This run uses the IHP SG13G2 PDK with a modified .lib file. The gates' delay, capacitance and power values were changed, so the results differ from those of the original IHP SG13G2. The other PDK files (.lef, .gds, wire RC) are unchanged.

--- config.mk ---
export PLATFORM = ihp-sg13g2
export DESIGN_NAME = spi_flash_sequencer_flat
export DESIGN_NICKNAME = d
export VERILOG_FILES = /design/src/rtl/spi_flash_sequencer_pkg.sv /design/src/rtl/spi_flash_sequencer_if.sv /design/src/rtl/spi_flash_sequencer.sv /design/src/flat_wrapper.sv
export SDC_FILE = /design/constraint.sdc
export NUM_CORES = 1
export LEC_CHECK = 0
export ABC_AREA = 1
export BUFFER_PORTS_ARGS = -buffer_cell sg13g2_buf_2
export CAP_MARGIN = 20
export CORE_MARGIN = 20
export CORE_UTILIZATION = 43
export DETAILED_ROUTE_END_ITERATION = 12
export LIB_FILES = /design/modified/sg13g2_stdcell_typ_1p20V_25C.lib
export PLACE_DENSITY = 0.69
export SLEW_MARGIN = 10
export SYNTH_ARGS = -nofsm -noshare
export SYNTH_HDL_FRONTEND = slang
export SYNTH_SLANG_ARGS = --single-unit
--- constraint.sdc ---
create_clock -name clk -period 4.2 [get_ports clk]
set_clock_uncertainty 0.1 [all_clocks]
set_input_delay 0.84 -clock clk [delete_from_list [all_inputs] [get_ports clk]]
set_output_delay 0.84 -clock clk [all_outputs]
set_load 0.005 [all_outputs]
--- src/rtl/spi_flash_sequencer_pkg.sv ---
// ---------------------------------------------------------------------------
// spi_flash_pkg
// Shared definitions for the SPI flash command sequencer: flash opcodes,
// the status-register busy bit and the sequencer FSM state encoding.
// ---------------------------------------------------------------------------
package spi_flash_pkg;

   localparam logic [7:0] CMD_READ     = 8'h03;
   localparam logic [7:0] CMD_PP       = 8'h02;
   localparam logic [7:0] CMD_WREN     = 8'h06;
   localparam logic [7:0] CMD_RDSR     = 8'h05;
   localparam int         STAT_WIP_BIT = 0;

   // Every state other than IDLE, GAP and FIN moves exactly one byte through
   // the engine; the SEND/WAIT split is carried by a separate phase bit.
   typedef enum logic [3:0] {
      S_IDLE,
      S_RD_CMD, S_RA2, S_RA1, S_RA0, S_RD_DAT,
      S_WREN,
      S_WR_CMD, S_WA2, S_WA1, S_WA0, S_WR_DAT,
      S_POLL_CMD, S_POLL_DAT,
      S_GAP,
      S_FIN
   } state_t;

   function automatic logic is_byte_state(input state_t s);
      return !(s inside {S_IDLE, S_GAP, S_FIN});
   endfunction

endpackage

--- src/rtl/spi_flash_sequencer_if.sv ---
// ---------------------------------------------------------------------------
// spi_flash_sequencer_if
// Bundles the CPU request/response signals and the byte-engine handshake of
// the SPI flash sequencer.
//   slave  : the sequencer (takes requests, drives the byte engine)
//   master : the environment (CPU request logic plus the byte engine)
// Signals:
//   i_req_valid/i_req_rw/i_req_addr/i_req_wdata  request (rw: 1 = read)
//   o_MemoryReady/o_rd_data/o_done/o_timeout_err CPU-side status
//   o_eng_start/o_eng_tx/o_eng_last              byte command to the engine
//   i_eng_done/i_eng_rx                          byte completion from engine
// ---------------------------------------------------------------------------
interface spi_flash_sequencer_if #(parameter int ADDR_W = 12);

   logic              i_req_valid;
   logic              i_req_rw;
   logic [ADDR_W-1:0] i_req_addr;
   logic [7:0]        i_req_wdata;

   logic              o_MemoryReady;
   logic [7:0]        o_rd_data;
   logic              o_done;
   logic              o_timeout_err;

   logic              o_eng_start;
   logic [7:0]        o_eng_tx;
   logic              o_eng_last;
   logic              i_eng_done;
   logic [7:0]        i_eng_rx;

   modport slave (
      input  i_req_valid, i_req_rw, i_req_addr, i_req_wdata,
      input  i_eng_done, i_eng_rx,
      output o_MemoryReady, o_rd_data, o_done, o_timeout_err,
      output o_eng_start, o_eng_tx, o_eng_last
   );

   modport master (
      output i_req_valid, i_req_rw, i_req_addr, i_req_wdata,
      output i_eng_done, i_eng_rx,
      input  o_MemoryReady, o_rd_data, o_done, o_timeout_err,
      input  o_eng_start, o_eng_tx, o_eng_last
   );

endinterface

--- src/rtl/spi_flash_sequencer.sv ---
// ---------------------------------------------------------------------------
// spi_flash_sequencer
// Turns single-byte CPU read/write requests into SPI flash command sequences
// on a byte-level engine (the engine owns CS; o_eng_last releases it).
//   Read : READ 03, A2, A1, A0, dummy 00 (captures data byte)
//   Write: WREN 06 | PP 02, A2, A1, A0, data | (RDSR 05, 00) until WIP = 0
// The CPU is held (o_MemoryReady = 0) from acceptance until FIN.
// Ports:
//   clk, reset  system clock, synchronous active-high reset
//   bus         spi_flash_sequencer_if.slave (request + engine handshake)
// Parameters:
//   ADDR_W    CPU-side address width, zero-extended to 24 bits
//   POLL_MAX  RDSR polls allowed before the write aborts with o_timeout_err
//   GAP_CYC   idle cycles inserted between CS-released transfers (>= 1)
// ---------------------------------------------------------------------------
module spi_flash_sequencer
   import spi_flash_pkg::*;
#(
   parameter int          ADDR_W   = 12,
   parameter logic [15:0] POLL_MAX = 16'd50000,
   parameter int          GAP_CYC  = 4
) (
   input  logic                  clk,
   input  logic                  reset,
   spi_flash_sequencer_if.slave  bus
);

   localparam logic [15:0] GAP_LAST = 16'(GAP_CYC - 1);

   state_t      state, state_n;
   state_t      ret, ret_n;        // where GAP resumes
   logic        phase, phase_n;    // 0 = SEND (start pulse), 1 = WAIT
   logic [23:0] addr_q;
   logic [7:0]  wdata_q;
   logic [15:0] poll_cnt, poll_inc, gap_cnt;
   logic [7:0]  rd_data_q;
   logic        tmo_q;

   logic        byte_st, byte_done, accept, wip, poll_to, gap_end;

   assign byte_st   = is_byte_state(state);
   // done only counts while a byte is outstanding; strays elsewhere are dropped
   assign byte_done = byte_st && phase && bus.i_eng_done;
   assign accept    = (state == S_IDLE) && bus.i_req_valid;
   assign wip       = bus.i_eng_rx[STAT_WIP_BIT];
   assign poll_inc  = (poll_cnt == 16'hFFFF) ? poll_cnt : poll_cnt + 16'd1;
   assign poll_to   = (poll_inc == POLL_MAX);
   assign gap_end   = (gap_cnt == GAP_LAST);

   // ---------------- state register ----------------
   always_ff @(posedge clk) begin
      if (reset) begin
         state <= S_IDLE;
         ret   <= S_IDLE;
         phase <= 1'b0;
      end else begin
         state <= state_n;
         ret   <= ret_n;
         phase <= phase_n;
      end
   end

   // ---------------- next state ----------------
   always_comb begin
      state_n = state;
      ret_n   = ret;
      // SEND always lasts one cycle, WAIT lasts until the engine finishes
      phase_n = byte_st && !byte_done;
      unique case (state)
         S_IDLE: if (bus.i_req_valid) state_n = bus.i_req_rw ? S_RD_CMD : S_WREN;
         S_GAP:  if (gap_end) state_n = ret;
         S_FIN:  state_n = S_IDLE;
         default: begin
            if (byte_done) begin
               unique case (state)
                  S_RD_CMD:   state_n = S_RA2;
                  S_RA2:      state_n = S_RA1;
                  S_RA1:      state_n = S_RA0;
                  S_RA0:      state_n = S_RD_DAT;
                  S_RD_DAT:   state_n = S_FIN;
                  S_WREN:     begin state_n = S_GAP; ret_n = S_WR_CMD; end
                  S_WR_CMD:   state_n = S_WA2;
                  S_WA2:      state_n = S_WA1;
                  S_WA1:      state_n = S_WA0;
                  S_WA0:      state_n = S_WR_DAT;
                  S_WR_DAT:   begin state_n = S_GAP; ret_n = S_POLL_CMD; end
                  S_POLL_CMD: state_n = S_POLL_DAT;
                  S_POLL_DAT: begin
                     if (!wip || poll_to) state_n = S_FIN;
                     else begin
                        state_n = S_GAP;
                        ret_n   = S_POLL_CMD;
                     end
                  end
                  default:    state_n = state;
               endcase
            end
         end
      endcase
   end

   // ---------------- datapath registers ----------------
   always_ff @(posedge clk) begin
      if (reset) begin
         addr_q    <= '0;
         wdata_q   <= '0;
         poll_cnt  <= '0;
         gap_cnt   <= '0;
         rd_data_q <= '0;
         tmo_q     <= 1'b0;
      end else begin
         if (accept) begin
            addr_q   <= 24'(bus.i_req_addr[ADDR_W-1:0]);
            wdata_q  <= bus.i_req_wdata;
            poll_cnt <= '0;
            tmo_q    <= 1'b0;
         end
         // zero on every GAP entry, so each gap is a fresh GAP_CYC count
         gap_cnt <= (state == S_GAP) ? gap_cnt + 16'd1 : '0;
         if (byte_done && state == S_RD_DAT)
            rd_data_q <= bus.i_eng_rx;
         if (byte_done && state == S_POLL_DAT && wip) begin
            poll_cnt <= poll_inc;
            if (poll_to) tmo_q <= 1'b1;
         end
      end
   end

   // ---------------- outputs ----------------
   logic       start_c, last_c, done_c, ready_c;
   logic [7:0] tx_c;

   always_comb begin
      start_c = 1'b0;
      tx_c    = 8'h00;
      last_c  = 1'b0;
      done_c  = 1'b0;
      // acceptance drops ready in the same cycle the request is seen
      ready_c = reset || (state == S_IDLE && !bus.i_req_valid) || state == S_FIN;
      if (!reset) begin
         start_c = byte_st && !phase;
         done_c  = (state == S_FIN);
         unique case (state)
            S_RD_CMD:   tx_c = CMD_READ;
            S_WR_CMD:   tx_c = CMD_PP;
            S_RA2, S_WA2: tx_c = addr_q[23:16];
            S_RA1, S_WA1: tx_c = addr_q[15:8];
            S_RA0, S_WA0: tx_c = addr_q[7:0];
            S_RD_DAT:   begin tx_c = 8'h00;    last_c = 1'b1; end
            S_WREN:     begin tx_c = CMD_WREN; last_c = 1'b1; end
            S_WR_DAT:   begin tx_c = wdata_q;  last_c = 1'b1; end
            S_POLL_CMD: tx_c = CMD_RDSR;
            S_POLL_DAT: begin tx_c = 8'h00;    last_c = 1'b1; end
            default:    tx_c = 8'h00;
         endcase
      end
   end

   assign bus.o_eng_start   = start_c;
   assign bus.o_eng_tx      = tx_c;
   assign bus.o_eng_last    = last_c;
   assign bus.o_done        = done_c;
   assign bus.o_MemoryReady = ready_c;
   assign bus.o_rd_data     = rd_data_q;
   assign bus.o_timeout_err = tmo_q;

endmodule
--- src/flat_wrapper.sv ---
// flat-port wrapper written by rule: the top's interface ports become plain ports
module spi_flash_sequencer_flat import spi_flash_pkg::*;
#(
   parameter int          ADDR_W   = 12,
   parameter logic [15:0] POLL_MAX = 16'd50000,
   parameter int          GAP_CYC  = 4
)
  (clk, reset, bus_i_req_valid, bus_i_req_rw, bus_i_req_addr, bus_i_req_wdata, bus_i_eng_done, bus_i_eng_rx, bus_o_MemoryReady, bus_o_rd_data, bus_o_done, bus_o_timeout_err, bus_o_eng_start, bus_o_eng_tx, bus_o_eng_last);
  spi_flash_sequencer_if #(.ADDR_W(ADDR_W)) bus_i ();
  input  logic clk;
  input  logic reset;
  input wire logic [$bits(bus_i.i_req_valid)-1:0] bus_i_req_valid;
  input wire logic [$bits(bus_i.i_req_rw)-1:0] bus_i_req_rw;
  input wire logic [$bits(bus_i.i_req_addr)-1:0] bus_i_req_addr;
  input wire logic [$bits(bus_i.i_req_wdata)-1:0] bus_i_req_wdata;
  input wire logic [$bits(bus_i.i_eng_done)-1:0] bus_i_eng_done;
  input wire logic [$bits(bus_i.i_eng_rx)-1:0] bus_i_eng_rx;
  output wire logic [$bits(bus_i.o_MemoryReady)-1:0] bus_o_MemoryReady;
  output wire logic [$bits(bus_i.o_rd_data)-1:0] bus_o_rd_data;
  output wire logic [$bits(bus_i.o_done)-1:0] bus_o_done;
  output wire logic [$bits(bus_i.o_timeout_err)-1:0] bus_o_timeout_err;
  output wire logic [$bits(bus_i.o_eng_start)-1:0] bus_o_eng_start;
  output wire logic [$bits(bus_i.o_eng_tx)-1:0] bus_o_eng_tx;
  output wire logic [$bits(bus_i.o_eng_last)-1:0] bus_o_eng_last;
  assign bus_i.i_req_valid = bus_i_req_valid;
  assign bus_i.i_req_rw = bus_i_req_rw;
  assign bus_i.i_req_addr = bus_i_req_addr;
  assign bus_i.i_req_wdata = bus_i_req_wdata;
  assign bus_i.i_eng_done = bus_i_eng_done;
  assign bus_i.i_eng_rx = bus_i_eng_rx;
  assign bus_o_MemoryReady = bus_i.o_MemoryReady;
  assign bus_o_rd_data = bus_i.o_rd_data;
  assign bus_o_done = bus_i.o_done;
  assign bus_o_timeout_err = bus_i.o_timeout_err;
  assign bus_o_eng_start = bus_i.o_eng_start;
  assign bus_o_eng_tx = bus_i.o_eng_tx;
  assign bus_o_eng_last = bus_i.o_eng_last;
  spi_flash_sequencer #(.ADDR_W(ADDR_W), .POLL_MAX(POLL_MAX), .GAP_CYC(GAP_CYC)) u_core (.clk(clk), .reset(reset), .bus(bus_i));
endmodule
--- ihp-sg13g2_excerpts/config.mk ---
# Some lines of ihp-sg13g2/config.mk
# The design's config.mk overrides what is set with ?=.
export DONT_USE_CELLS += \
sg13g2_lgcp_1 \
sg13g2_sighold \
sg13g2_slgcp_1 \
sg13g2_dfrbp_2
export MIN_ROUTING_LAYER    ?= Metal2
export MAX_ROUTING_LAYER    ?= Metal5
--- ihp-sg13g2_excerpts/tech.lef ---
# Some lines of ihp-sg13g2/lef/sg13g2_tech.lef
LAYER Metal2
  TYPE ROUTING ;
  DIRECTION VERTICAL ;
  PITCH 0.48 ;
  WIDTH 0.20 ;
END Metal2
LAYER Metal3
  TYPE ROUTING ;
  DIRECTION HORIZONTAL ;
  PITCH 0.42 ;
  WIDTH 0.20 ;
END Metal3
LAYER Metal4
  TYPE ROUTING ;
  DIRECTION VERTICAL ;
  PITCH 0.48 ;
  WIDTH 0.20 ;
END Metal4
LAYER Metal5
  TYPE ROUTING ;
  DIRECTION HORIZONTAL ;
  PITCH 0.42 ;
  WIDTH 0.20 ;
END Metal5
# Some lines of ihp-sg13g2/lef/sg13g2_stdcell.lef
SITE CoreSite
  CLASS CORE ;
  SIZE 0.48 BY 3.78 ;
END CoreSite
--- ihp-sg13g2_excerpts/setRC.tcl ---
# Some lines of ihp-sg13g2/setRC.tcl
# kohm/um and pF/um, for estimates until the routed wires are extracted.
set_layer_rc -layer Metal2 -resistance 2.53519E-03 -capacitance 1.69121E-04
set_layer_rc -layer Metal3 -resistance 1.54329E-03 -capacitance 1.82832E-04
set_layer_rc -layer Metal4 -resistance 6.31424E-04 -capacitance 1.66454E-04
set_layer_rc -layer Metal5 -resistance 6.84051E-04 -capacitance 8.57431E-05
set_wire_rc -signal -resistance 2.07259E-03 -capacitance 1.73072E-04
set_wire_rc -clock -resistance 2.48603E-03 -capacitance 1.44812E-04
--- ihp-sg13g2_excerpts/modified/cells.lib ---
/* modified .lib: these are not the original PDK's values */
/* Excerpt of the modified library that the flow read. Cells: for some kinds of gate, the type with
   the most total area after synthesis of run 1. It also covers part of the worst setup path after
   synthesis of run 1. Some of that path's arcs have their delay table, with only the index points
   near the path's slews and loads. The other tables are samples, cut to their first index points.
   Everything else is left out. */
/* /design/modified/sg13g2_stdcell_typ_1p20V_25C.lib (modified) */
library (sg13g2_stdcell_typ_1p20V_25C) {
  delay_model : table_lookup;
  capacitive_load_unit (1,pf);
  leakage_power_unit : "1pW";
  time_unit : "1ns";
  voltage_unit : "1V";
  nom_voltage : 1.2;
  power_lut_template (POWER_7x7ds1) {
    variable_1 : input_transition_time;
    variable_2 : total_output_net_capacitance;
  }
  lu_table_template (TIMING_DELAY_7x7ds1) {
    variable_1 : input_net_transition;
    variable_2 : total_output_net_capacitance;
  }
  power_lut_template (passive_POWER_7x1ds1) {
    variable_1 : input_transition_time;
  }
  cell (sg13g2_a21o_1) {
    area : 12.7008;
    cell_leakage_power : 215.283;
    pin (X) {
      direction : "output";
      function : "((A1*A2)+B1)";
      max_capacitance : 0.3;
      timing () {
        related_pin : "A1";
        timing_sense : positive_unate;
        timing_type : combinational;
        cell_rise (TIMING_DELAY_7x7ds1) {
          index_1 ("0.0186, 0.0966");
          index_2 ("0.001, 0.0234, 0.039");
          values ( \
            "0.0831918, 0.156004, 0.201337", \
            "0.120142, 0.193083, 0.238395" \
          );
        }
      }
    }
    pin (A1) {
      direction : "input";
      capacitance : 0.0032611;
      rise_capacitance : 0.00325198;
      fall_capacitance : 0.00327023;
    }
    pin (A2) {
      direction : "input";
      capacitance : 0.00336881;
      rise_capacitance : 0.00342167;
      fall_capacitance : 0.00331594;
    }
    pin (B1) {
      direction : "input";
      capacitance : 0.00315796;
      rise_capacitance : 0.00323515;
      fall_capacitance : 0.00308077;
    }
  }
  cell (sg13g2_buf_1) {
    area : 7.2576;
    cell_leakage_power : 123.555;
    pin (X) {
      direction : "output";
      function : "A";
      max_capacitance : 0.3;
      timing () {
        related_pin : "A";
        timing_sense : positive_unate;
        timing_type : combinational;
        cell_rise (TIMING_DELAY_7x7ds1) {
          index_1 ("0.0186, 0.0966, 0.174, 0.3294");
          index_2 ("0.0234, 0.039, 0.0648, 0.108");
          values ( \
            "0.148756, 0.204969, 0.297757, 0.45275", \
            "0.192504, 0.248809, 0.34145, 0.496681", \
            "0.220305, 0.276502, 0.3693, 0.524323", \
            "0.261488, 0.31758, 0.409958, 0.564799" \
          );
        }
      }
    }
    pin (A) {
      direction : "input";
      capacitance : 0.00255763;
      rise_capacitance : 0.00259078;
      fall_capacitance : 0.00252448;
    }
  }
  cell (sg13g2_dfrbpq_1) {
    area : 48.9888;
    cell_leakage_power : 699.407;
    pin (Q) {
      direction : "output";
      function : "IQ";
      max_capacitance : 0.3;
      timing () {
        related_pin : "CLK";
        timing_sense : non_unate;
        timing_type : rising_edge;
        cell_rise (TIMING_DELAY_7x7ds1) {
          index_1 ("0.0186, 0.0966, 0.174");
          index_2 ("0.001, 0.0234, 0.039");
          values ( \
            "0.135991, 0.192754, 0.230439", \
            "0.168678, 0.225941, 0.263727", \
            "0.19101, 0.248168, 0.285944" \
          );
        }
      }
    }
    pin (CLK) {
      direction : "input";
      capacitance : 0.00293586;
      rise_capacitance : 0.00314751;
      fall_capacitance : 0.00268893;
      internal_power () {
        rise_power (passive_POWER_7x1ds1) {
          index_1 ("0.0186, 0.0966, 0.174");
          values ( \
            "0.0135876, 0.0131124, 0.0131449" \
          );
        }
      }
    }
    pin (D) {
      direction : "input";
      capacitance : 0.0015048;
      rise_capacitance : 0.0014941;
      fall_capacitance : 0.0015155;
    }
    pin (RESET_B) {
      direction : "input";
      capacitance : 0.00539186;
      rise_capacitance : 0.00540239;
      fall_capacitance : 0.00538308;
    }
    ff (IQ,IQN) {
      clear : "RESET_B'";
      clocked_on : "CLK";
      next_state : "D";
    }
  }
  cell (sg13g2_inv_1) {
    area : 5.4432;
    cell_leakage_power : 54.1828;
    pin (Y) {
      direction : "output";
      function : "!(A)";
      max_capacitance : 0.3;
      timing () {
        related_pin : "A";
        timing_sense : negative_unate;
        timing_type : combinational;
        cell_rise (TIMING_DELAY_7x7ds1) {
          index_1 ("0.0186, 0.0966, 0.174");
          index_2 ("0.001, 0.0234, 0.039");
          values ( \
            "0.0170687, 0.0704644, 0.106354", \
            "0.0330617, 0.105725, 0.143044", \
            "0.0410512, 0.133655, 0.175327" \
          );
        }
      }
      internal_power () {
        related_pin : "A";
        rise_power (POWER_7x7ds1) {
          index_1 ("0.0186, 0.0966");
          index_2 ("0.001, 0.0234, 0.039");
          values ( \
            "0.00145764, 0.00187443, 0.0018687", \
            "0.0014572, 0.00164242, 0.00171601" \
          );
        }
      }
    }
    pin (A) {
      direction : "input";
      capacitance : 0.00301082;
      rise_capacitance : 0.00306516;
      fall_capacitance : 0.0029565;
    }
  }
  cell (sg13g2_nand2_1) {
    area : 7.2576;
    cell_leakage_power : 108.057;
    pin (Y) {
      direction : "output";
      function : "!(A*B)";
      max_capacitance : 0.3;
      internal_power () {
        related_pin : "B";
        rise_power (POWER_7x7ds1) {
          index_1 ("0.0186, 0.0966");
          index_2 ("0.001, 0.0234, 0.039");
          values ( \
            "0.00140025, 0.00150616, 0.00148844", \
            "0.00129074, 0.00140844, 0.00141217" \
          );
        }
      }
    }
    pin (A) {
      direction : "input";
      capacitance : 0.00380943;
      rise_capacitance : 0.00386448;
      fall_capacitance : 0.00375437;
    }
    pin (B) {
      direction : "input";
      capacitance : 0.00393112;
      rise_capacitance : 0.00408676;
      fall_capacitance : 0.00377546;
    }
  }
  cell (sg13g2_nand3b_1) {
    area : 12.7008;
    pin (Y) {
      direction : "output";
      function : "!(!A_N*B*C)";
      max_capacitance : 0.3;
      timing () {
        related_pin : "C";
        timing_sense : negative_unate;
        timing_type : combinational;
        cell_fall (TIMING_DELAY_7x7ds1) {
          index_1 ("0.0966, 0.174, 0.3294, 0.6408");
          index_2 ("0.001, 0.0234, 0.039");
          values ( \
            "0.0656207, 0.174752, 0.246913", \
            "0.0784861, 0.194832, 0.267932", \
            "0.096444, 0.229364, 0.306614", \
            "0.120157, 0.286789, 0.373396" \
          );
        }
      }
    }
    pin (A_N) {
      direction : "input";
      capacitance : 0.00293378;
      rise_capacitance : 0.00297333;
      fall_capacitance : 0.00289422;
    }
    pin (B) {
      direction : "input";
      capacitance : 0.00392448;
      rise_capacitance : 0.004064;
      fall_capacitance : 0.00378494;
    }
    pin (C) {
      direction : "input";
      capacitance : 0.00394659;
      rise_capacitance : 0.00410672;
      fall_capacitance : 0.00378646;
    }
  }
  cell (sg13g2_o21ai_1) {
    area : 9.072;
    cell_leakage_power : 172.23;
    pin (Y) {
      direction : "output";
      function : "!((A1+A2)*B1)";
      max_capacitance : 0.3;
      timing () {
        related_pin : "A1";
        timing_sense : negative_unate;
        timing_type : combinational;
        cell_rise (TIMING_DELAY_7x7ds1) {
          index_1 ("0.0186, 0.0966");
          index_2 ("0.001, 0.0234, 0.039");
          values ( \
            "0.0487943, 0.163248, 0.241618", \
            "0.0696043, 0.186903, 0.265481" \
          );
        }
      }
    }
    pin (A1) {
      direction : "input";
      capacitance : 0.00421444;
      rise_capacitance : 0.00433023;
      fall_capacitance : 0.00409865;
    }
    pin (A2) {
      direction : "input";
      capacitance : 0.00417575;
      rise_capacitance : 0.00440942;
      fall_capacitance : 0.00394207;
    }
    pin (B1) {
      direction : "input";
      capacitance : 0.00401204;
      rise_capacitance : 0.00412453;
      fall_capacitance : 0.00389955;
    }
  }
  cell (sg13g2_or4_1) {
    area : 14.5152;
    cell_leakage_power : 85.6352;
    pin (X) {
      direction : "output";
      function : "(A+B+C+D)";
      max_capacitance : 0.3;
      timing () {
        related_pin : "A";
        timing_sense : positive_unate;
        timing_type : combinational;
        cell_rise (TIMING_DELAY_7x7ds1) {
          index_1 ("0.0186, 0.0966");
          index_2 ("0.001, 0.0234");
          values ( \
            "0.062146, 0.126216", \
            "0.10178, 0.165709" \
          );
        }
      }
    }
    pin (A) {
      direction : "input";
      capacitance : 0.00284664;
      rise_capacitance : 0.00286112;
      fall_capacitance : 0.00283215;
    }
    pin (B) {
      direction : "input";
      capacitance : 0.00274687;
      rise_capacitance : 0.00278548;
      fall_capacitance : 0.00270827;
    }
    pin (C) {
      direction : "input";
      capacitance : 0.00271083;
      rise_capacitance : 0.00276691;
      fall_capacitance : 0.00265476;
    }
    pin (D) {
      direction : "input";
      capacitance : 0.00262052;
      rise_capacitance : 0.00273523;
      fall_capacitance : 0.00250581;
    }
  }
  cell (sg13g2_tiehi) {
    area : 7.2576;
    cell_leakage_power : 40.6463;
    pin (L_HI) {
      direction : "output";
      function : "1";
    }
  }
  cell (sg13g2_xnor2_1) {
    area : 14.5152;
    cell_leakage_power : 241.511;
    pin (Y) {
      direction : "output";
      function : "!(A^B)";
      max_capacitance : 0.3;
      timing () {
        related_pin : "A";
        timing_sense : non_unate;
        timing_type : combinational;
        cell_rise (TIMING_DELAY_7x7ds1) {
          index_1 ("0.0186, 0.0966, 0.174");
          index_2 ("0.001, 0.0234, 0.039");
          values ( \
            "0.069627, 0.238611, 0.353724", \
            "0.10488, 0.279786, 0.395365", \
            "0.12678, 0.31535, 0.431927" \
          );
        }
      }
    }
    pin (A) {
      direction : "input";
      capacitance : 0.00730833;
      rise_capacitance : 0.00735147;
      fall_capacitance : 0.00726518;
    }
    pin (B) {
      direction : "input";
      capacitance : 0.0066148;
      rise_capacitance : 0.00664249;
      fall_capacitance : 0.00658711;
    }
  }
}
Results with the modified .lib:
# == The excerpt's cells in the synthesized netlist of run 1 ==
# synth_cells_by_type
cell,count,area_um2
dfrbpq_1,69,3380.2
nand2_1,138,1001.5
inv_1,181,985.2
o21ai_1,49,444.5
a21o_1,16,203.2
buf_1,12,87.1
or4_1,1,14.5
xnor2_1,1,14.5
nand3b_1,1,12.7
tiehi,1,7.3
types not in the excerpt (8),147,1375.3
all cells,616,7526.1

# == Slew, load and delay along the worst setup path after synthesis of run 1 ==
# Ideal clock, no wire load.
# synth_launch
path_type,input to output
input_arrival_ns,0.8400
# synth_arcs
cell,arc,edges,in_slew_ns,fanout,load_cap_pF,arc_delay_ns
inv_1,A -> Y,fall -> rise,0.0000,2,0.0067,0.0256
buf_1,A -> X,rise -> rise,0.0261,10,0.0320,0.1841
buf_1,A -> X,rise -> rise,0.1787,10,0.0411,0.2854
nand3b_1,C -> Y,rise -> fall,0.2268,1,0.0030,0.0952
inv_1,A -> Y,fall -> rise,0.0532,1,0.0050,0.0352
# synth_path_end
t_arrival_ns,1.4656
required_ns,3.2600
path_slack_ns,1.7944

Results with the modified .lib:
==> results of run 1 <==
state kept, by name, summed over array words and instances (netlist names), 3 cells and up:
register and flops:
u_core.gap_cnt 16, u_core.state 4, u_core.addr_q 12, u_core.bus.o_rd_data 8
u_core.ret 3, u_core.wdata_q 8, u_core.poll_cnt 16
power groups by stage:
stage          registers, mW  clock network, mW  logic, mW
2_1_floorplan           1.25                  0      0.251
3_3_place_gp            1.26                  0      0.324
3_5_place_dp            1.26                  0      0.329
4_1_cts                 1.24              0.480      0.331
5_1_grt                 1.25              0.514      0.379
6_report                1.24              0.464      0.333
worst max-delay path: stages:
cell	delay [ps]
buf_2	80
inv_1	110
buf_1	210
buf_1	270
nand2_1	80
inv_1	30
buf_2	100
cell families (layout without fill, tap and decap cells):
logic type,after synthesis,count (layout),synth area share
simple gates,280,280,0.3108
buf+inv,200,285,0.1512
flops,69,69,0.4491
compound gates,65,65,0.08607
other cells,1,69,0.0009643
xor+xnor,1,1,0.001929
per-layer routing:
metal	up-vias	wire, µm
Metal3	88	5314
Metal2	1593	7480
Metal4	2	433
Metal5	-	2
Metal1	2114	-
cell usage in the layout (no fill, tap or decap), types with 2 or more instances in the layout:
cell type  instances
nand4_1           13
buf_8             16
buf_2             53
nand2_2            9
inv_1            192
nand2_1          138
a21o_1            16
nand2b_1          53
nand3_1           64
tiehi             69
dfrbpq_1          69
buf_1             21
inv_2              2
o21ai_1           49
final timing paths:
kind                                start                      end  slack [ps]  cells past startpoint
hold reg to reg   u_core.bus.o_rd_data[0]  u_core.bus.o_rd_data[0]         180                      2
hold / removal    u_core.bus.o_rd_data[0]  u_core.bus.o_rd_data[0]         180                      2
setup reg to reg       u_core.poll_cnt[2]       u_core.poll_cnt[8]        2140                     17
setup / recovery                    reset          bus_o_eng_tx[7]        1530                      7
area by class of cell:
type                            instances  share of cell area
Clock buffer                           17             0.04371
Clock inverter                         11            0.006677
Inverter                              183              0.1115
Multi-Input combinational cell        346              0.3347
Sequential cell                        69              0.3770
Tie cell                               69             0.05585
Timing Repair Buffer                   74             0.07062
==> flow_metrics.env, run 1 <==
export IMPL_status="finished with violations"
export IMPL_violations="fanout limit"
export IMPL_syn_area_um2=7526
export IMPL_cp_data_required_time_ps=3260
export IMPL_top_usage_layer="Metal2"
export IMPL_synth_largest_area_cell="dfrbpq_1"
export IMPL_critPathMaxFanout=8
export IMPL_start_util=0.4436
export IMPL_n_fill_cell=1022
export IMPL_hp_class="flop to flop"
export IMPL_drv_fanout=1
export IMPL_clock_sinks=69
export IMPL_area_growth_pct=19.14
export IMPL_setup_ws_ps=1528
export IMPL_first_pass_iters=4
export IMPL_tns_ps=0
export IMPL_post_place_ws_ps=1530
export IMPL_die_y_um=172.3
export IMPL_post_dp_cell_area_um2=8515
export IMPL_multi_input_area_um2=3001
export IMPL_core_area_um2=16960
export IMPL_antenna_left=0
export IMPL_synthCells=616
export IMPL_grt_overflow_total=0
export IMPL_wire_per_inst_um=17.21
export IMPL_numCtsBuffers=17
export IMPL_crit_type="input port to primary output"
export IMPL_seq_area_um2=3380
export IMPL_cts_resized_gates=0
export IMPL_hpwl_um=10500
export IMPL_arrival_ps=1730
export IMPL_maxSlewViolCount=0
export IMPL_cp_end_kind="primary output"
export IMPL_ys_seq_area_frac=0.4491
export IMPL_vias=3797
export IMPL_cts_root_buf="buf_4"
export IMPL_drc=0
export IMPL_design_area_um2=8967
export IMPL_p_int_mw=1.578
export IMPL_grt_start_max_net_pins=17
export IMPL_vias_per_cell=4.938
export IMPL_tightest_slew_ps=267.1
export IMPL_p_leak_nw=428.3
export IMPL_use_metal4=0.001865
export IMPL_cts_htree_levels=4
export IMPL_dp_cells=741
export IMPL_die_x_um=172.3
export IMPL_final_nets=793
export IMPL_synthTopCellsByArea="dfrbpq_1 (45%), nand2_1 (13%), inv_1 (13%)"
export IMPL_synth_top_area_frac=0.4491
export IMPL_swShare=0.2256
export IMPL_synth_main_ff_cell="dfrbpq_1"
export IMPL_cts_hold_buffers=0
export IMPL_grt_setup_unrepaired="no"
export IMPL_comb_power_share=0.163
export IMPL_worstSkewPairLatency_ps=470
export IMPL_ios=54
export IMPL_netSwitchingPower_mw=0.4599
export IMPL_synth_cell_types=18
export IMPL_ctsLongestPathBuffers=2
export IMPL_use_metal3=0.09541
export IMPL_fin_crit_ps=2672
export IMPL_avgSynthCellArea_um2=12.22
export IMPL_hold_violations=0
export IMPL_utilization=0.5286
export IMPL_p_seq_frac=0.609
export IMPL_gp_congestion=0.4778
export IMPL_taps=0
export IMPL_n_antenna_cell=0
export IMPL_max_slew_margin_rel=0.8935
export IMPL_cts_tree="built"
export IMPL_yosys_warnings=1
export IMPL_ir_worst_vdd_mv=2.901
export IMPL_yosys_top_cells_count="inv_1 (181), nand2_1 (138), dfrbpq_1 (69)"
export IMPL_holdWs_ps=176.8
export IMPL_power_mw=2.038
export IMPL_power_frac_clock=0.228
export IMPL_min_period_over_period=0.6363
export IMPL_grt_pass1_wl_um=21740
export IMPL_startpoint_type="input port"
export IMPL_instances_no_fill=769
export IMPL_setup_viol=0
export IMPL_routed_wl_um=13230
export IMPL_cts_setup_buffers=0
export IMPL_rows=34
export IMPL_grt_pass1_vias=3825
export IMPL_drive_gt1_frac=0.1053
export IMPL_powerDensity_nw_per_um2=227.3
export IMPL_cap_violations=0
export IMPL_clk_pin_slew_worst_paths_ps=50
export IMPL_grt_usage=0.06374
export IMPL_synth_most_common_cell="inv_1"
export IMPL_io_buffers=53
export IMPL_fmax_ghz=0.3742
export IMPL_die_area_um2=29690
export IMPL_grt_antenna_before_repair=0
export IMPL_drt_iter0_drc=153
export IMPL_ys_ff_latch=69
export IMPL_grt_use_metal2=0.1660
Note: power is estimated with default switching activity, not from simulation.
==> run 2: changes to the inputs <==
--- a/config.mk
+++ b/config.mk
@@ -5,14 +5,14 @@
 export SDC_FILE = /design/constraint.sdc
 export NUM_CORES = 1
 export LEC_CHECK = 0
-export ABC_AREA = 1
+export ABC_AREA = 0
 export BUFFER_PORTS_ARGS = -buffer_cell sg13g2_buf_2
 export CAP_MARGIN = 20
 export CORE_MARGIN = 20
 export CORE_UTILIZATION = 43
 export DETAILED_ROUTE_END_ITERATION = 12
 export LIB_FILES = /design/modified/sg13g2_stdcell_typ_1p20V_25C.lib
-export PLACE_DENSITY = 0.69
+export PLACE_DENSITY = 0.71
 export SLEW_MARGIN = 10
 export SYNTH_ARGS = -nofsm -noshare
 export SYNTH_HDL_FRONTEND = slang
==> constraint.sdc (replaced) <==
create_clock -name clk -period 2.45 [get_ports clk]
set_clock_uncertainty 0.1 [all_clocks]
set_input_delay 0.49 -clock clk [delete_from_list [all_inputs] [get_ports clk]]
set_output_delay 0.49 -clock clk [all_outputs]
set_load 0.005 [all_outputs]
Results with the modified .lib:
==> flow_metrics.env, run 2 <==
export IMPL_power_frac_clock=0.227
export IMPL_synth_largest_area_cell="dfrbpq_1"
export IMPL_n_antenna_cell=0
export IMPL_r2r_slack_ps=510
export IMPL_clock_sinks=69
export IMPL_avgSynthCellArea_um2=15.13
export IMPL_final_nets=662
export IMPL_synth_most_common_cell="nand2_1"
export IMPL_seq_area_um2=3380
export IMPL_synth_xor_area_frac=0.02775
export IMPL_cp_data_required_time_ps=1860
export IMPL_clk_pin_slew_worst_paths_ps=50
export IMPL_ys_ff_latch=69
export IMPL_die_y_um=170.5
export IMPL_design_area_um2=8611
export IMPL_syn_area_um2=7323
export IMPL_post_dp_cell_area_um2=8121
export IMPL_fin_crit_ps=2287
export IMPL_violations="fanout limit"
export IMPL_taps=0
export IMPL_p_leak_nw=406.7
export IMPL_startpoint_type="flop"
export IMPL_layout_common_cells="nand2_1 (76), dfrbpq_1 (69), tiehi (69), a21oi_1 (61), buf_2 (57)"
export IMPL_setup_ws_ps=162.8
export IMPL_synth_main_ff_cell="dfrbpq_1"
export IMPL_final_common_cell="nand2_1"
export IMPL_rows=33
export IMPL_gp_congestion=0.5416
export IMPL_grt_pass1_vias=3586
export IMPL_utilization=0.5307
export IMPL_top_regs="u_core.gap_cnt x16, u_core.poll_cnt x16, u_core.addr_q x12"
export IMPL_cts_htree_levels=4
export IMPL_synthTopCellsByArea="dfrbpq_1 (46%), a21oi_1 (7.6%), nand2_1 (7.5%)"
export IMPL_first_pass_iters=4
export IMPL_yosys_area_share_simple=0.2837
export IMPL_grt_pass1_wl_um=21770
export IMPL_synth_mux_area_frac=0.004956
export IMPL_synth_compound_area_share=0.1479
export IMPL_synth_top_area_frac=0.4616
export IMPL_multi_input_area_um2=3407
export IMPL_yosys_warnings=1
export IMPL_wire_per_inst_um=21.30
export IMPL_synth_comb_area_leader="simple AND/OR/NAND/NOR gates"
export IMPL_tightest_slew_ps=416.8
export IMPL_crit_type="flop to primary output"
export IMPL_die_area_um2=29070
export IMPL_antenna_left=0
export IMPL_synthCells=484
export IMPL_swShare=0.2324
export IMPL_cap_violations=0
export IMPL_die_x_um=170.5
export IMPL_status="finished with violations"
export IMPL_drive_gt1_frac=0.1364
export IMPL_cp_end_kind="primary output"
export IMPL_drt_iter0_drc=226
export IMPL_powerDensity_nw_per_um2=408.4
export IMPL_n_fill_cell=948
export IMPL_maxSlewViolCount=0
export IMPL_grt_usage=0.06524
export IMPL_netSwitchingPower_mw=0.8175
export IMPL_p_seq_frac=0.592
export IMPL_hp_class="input port to flop"
export IMPL_numCtsBuffers=17
export IMPL_post_place_ws_ps=423.3
export IMPL_arrival_ps=1700
export IMPL_start_util=0.4513
export IMPL_min_period_over_period=0.9336
export IMPL_fmax_ghz=0.4372
export IMPL_ir_worst_vdd_mv=4.308
export IMPL_max_slew_margin_rel=0.8338
export IMPL_grt_antenna_before_repair=0
export IMPL_p_int_mw=2.699
export IMPL_drv_fanout=1
export IMPL_setup_viol=0
export IMPL_comb_power_share=0.181
export IMPL_hold_violations=0
export IMPL_ys_seq_area_frac=0.4616
export IMPL_tns_ps=0
export IMPL_core_area_um2=16230
export IMPL_worstSkewPairLatency_ps=470
export IMPL_cts_root_buf="buf_4"
export IMPL_yosys_top_cells_count="nand2_1 (76), dfrbpq_1 (69), a21oi_1 (61)"
export IMPL_routed_wl_um=13590
export IMPL_ctsLongestPathBuffers=2
export IMPL_critPathMaxFanout=8
export IMPL_drc=0
export IMPL_area_growth_pct=17.59
export IMPL_synth_cell_types=35
export IMPL_vias_per_cell=5.735
export IMPL_hpwl_um=10700
export IMPL_grt_overflow_total=0
export IMPL_cts_tree="built"
export IMPL_ios=54
export IMPL_vias=3659
export IMPL_grt_start_max_net_pins=17
export IMPL_io_buffers=53
[run 2: repair_timing]
| action | CTS | global route |
|---|---|---|
| setup buffers | 0 | 4 |
| hold buffers | 0 | 0 |
| setup endpoints to repair | 0 | 9 |
| gates resized for setup | 0 | 3 |
[run 2: cells by family (layout without fill, tap and decap cells)]
group,count (synthesis),count (layout)
buf+inv,50,136
other cells,1,69
flops,69,69
simple gates,235,235
compound gates,113,113
xor+xnor,14,14
mux,2,2
[run 2: path summary, 6_finish.rpt]
| kind | startpoint | endpoint | cells after the start |
|---|---|---|---|
| setup reg to reg | u_core.state[1] | u_core.poll_cnt[1] | 9 |
| hold reg to reg | u_core.bus.o_timeout_err | u_core.bus.o_timeout_err | 2 |
| setup / recovery | u_core.state[2] | bus_o_eng_tx[3] | 7 |
| hold / removal | bus_i_req_wdata[0] | u_core.wdata_q[0] | 3 |
[run 2: layout make-up]
cell class / count / share of cell area
multi-input combinational: 364 / 0.3957
sequential: 69 / 0.3925
timing repair buffer: 99 / 0.09545
tie: 69 / 0.05815
clock buffer: 17 / 0.04551
clock inverter: 11 / 0.006953
inverter: 9 / 0.005689
[run 2: power by group through the flow]
stage                     Clock, mW  Combinational [mW]  Sequential (mW)
after floorplan                   0               0.510             2.08
after global placement            0               0.601             2.11
after detailed placement          0               0.613             2.11
after CTS                     0.821               0.614             2.08
after global routing          0.872               0.700             2.09
final                         0.798               0.635             2.08
[run 2: stage by stage]
stage | cells | total power, mW | hold WS (ps)
after floorplan | 552 | 2.595 | 142.2
after global placement | 606 | 2.710 | 154.6
after detailed placement | 606 | 2.724 | 158.3
after CTS | 634 | 3.516 | 72.24
after global routing | 638 | 3.660 | 51.78
final | 638 | 3.517 | 95.98
[run 2: metal layers]
layer | routed length [µm] | up-vias | global-route usage | part of all wire
Metal1 | - | 1944 | - | -
Metal3 | 5639 | 95 | 0.09779 | 0.41
Metal5 | 0 | - | 0 | 0
Metal2 | 7493 | 1620 | 0.1719 | 0.55
Metal4 | 459 | 0 | 0 | 0.034
[run 2: worst max-delay path, stage by stage, from the launching register on]
cell and delay (ps):
dfrbpq_1 220, buf_2 190, nor2b_2 140, nand2_1 100, a21oi_2 190, a22oi_1 130, nor2_1 110, buf_2 140
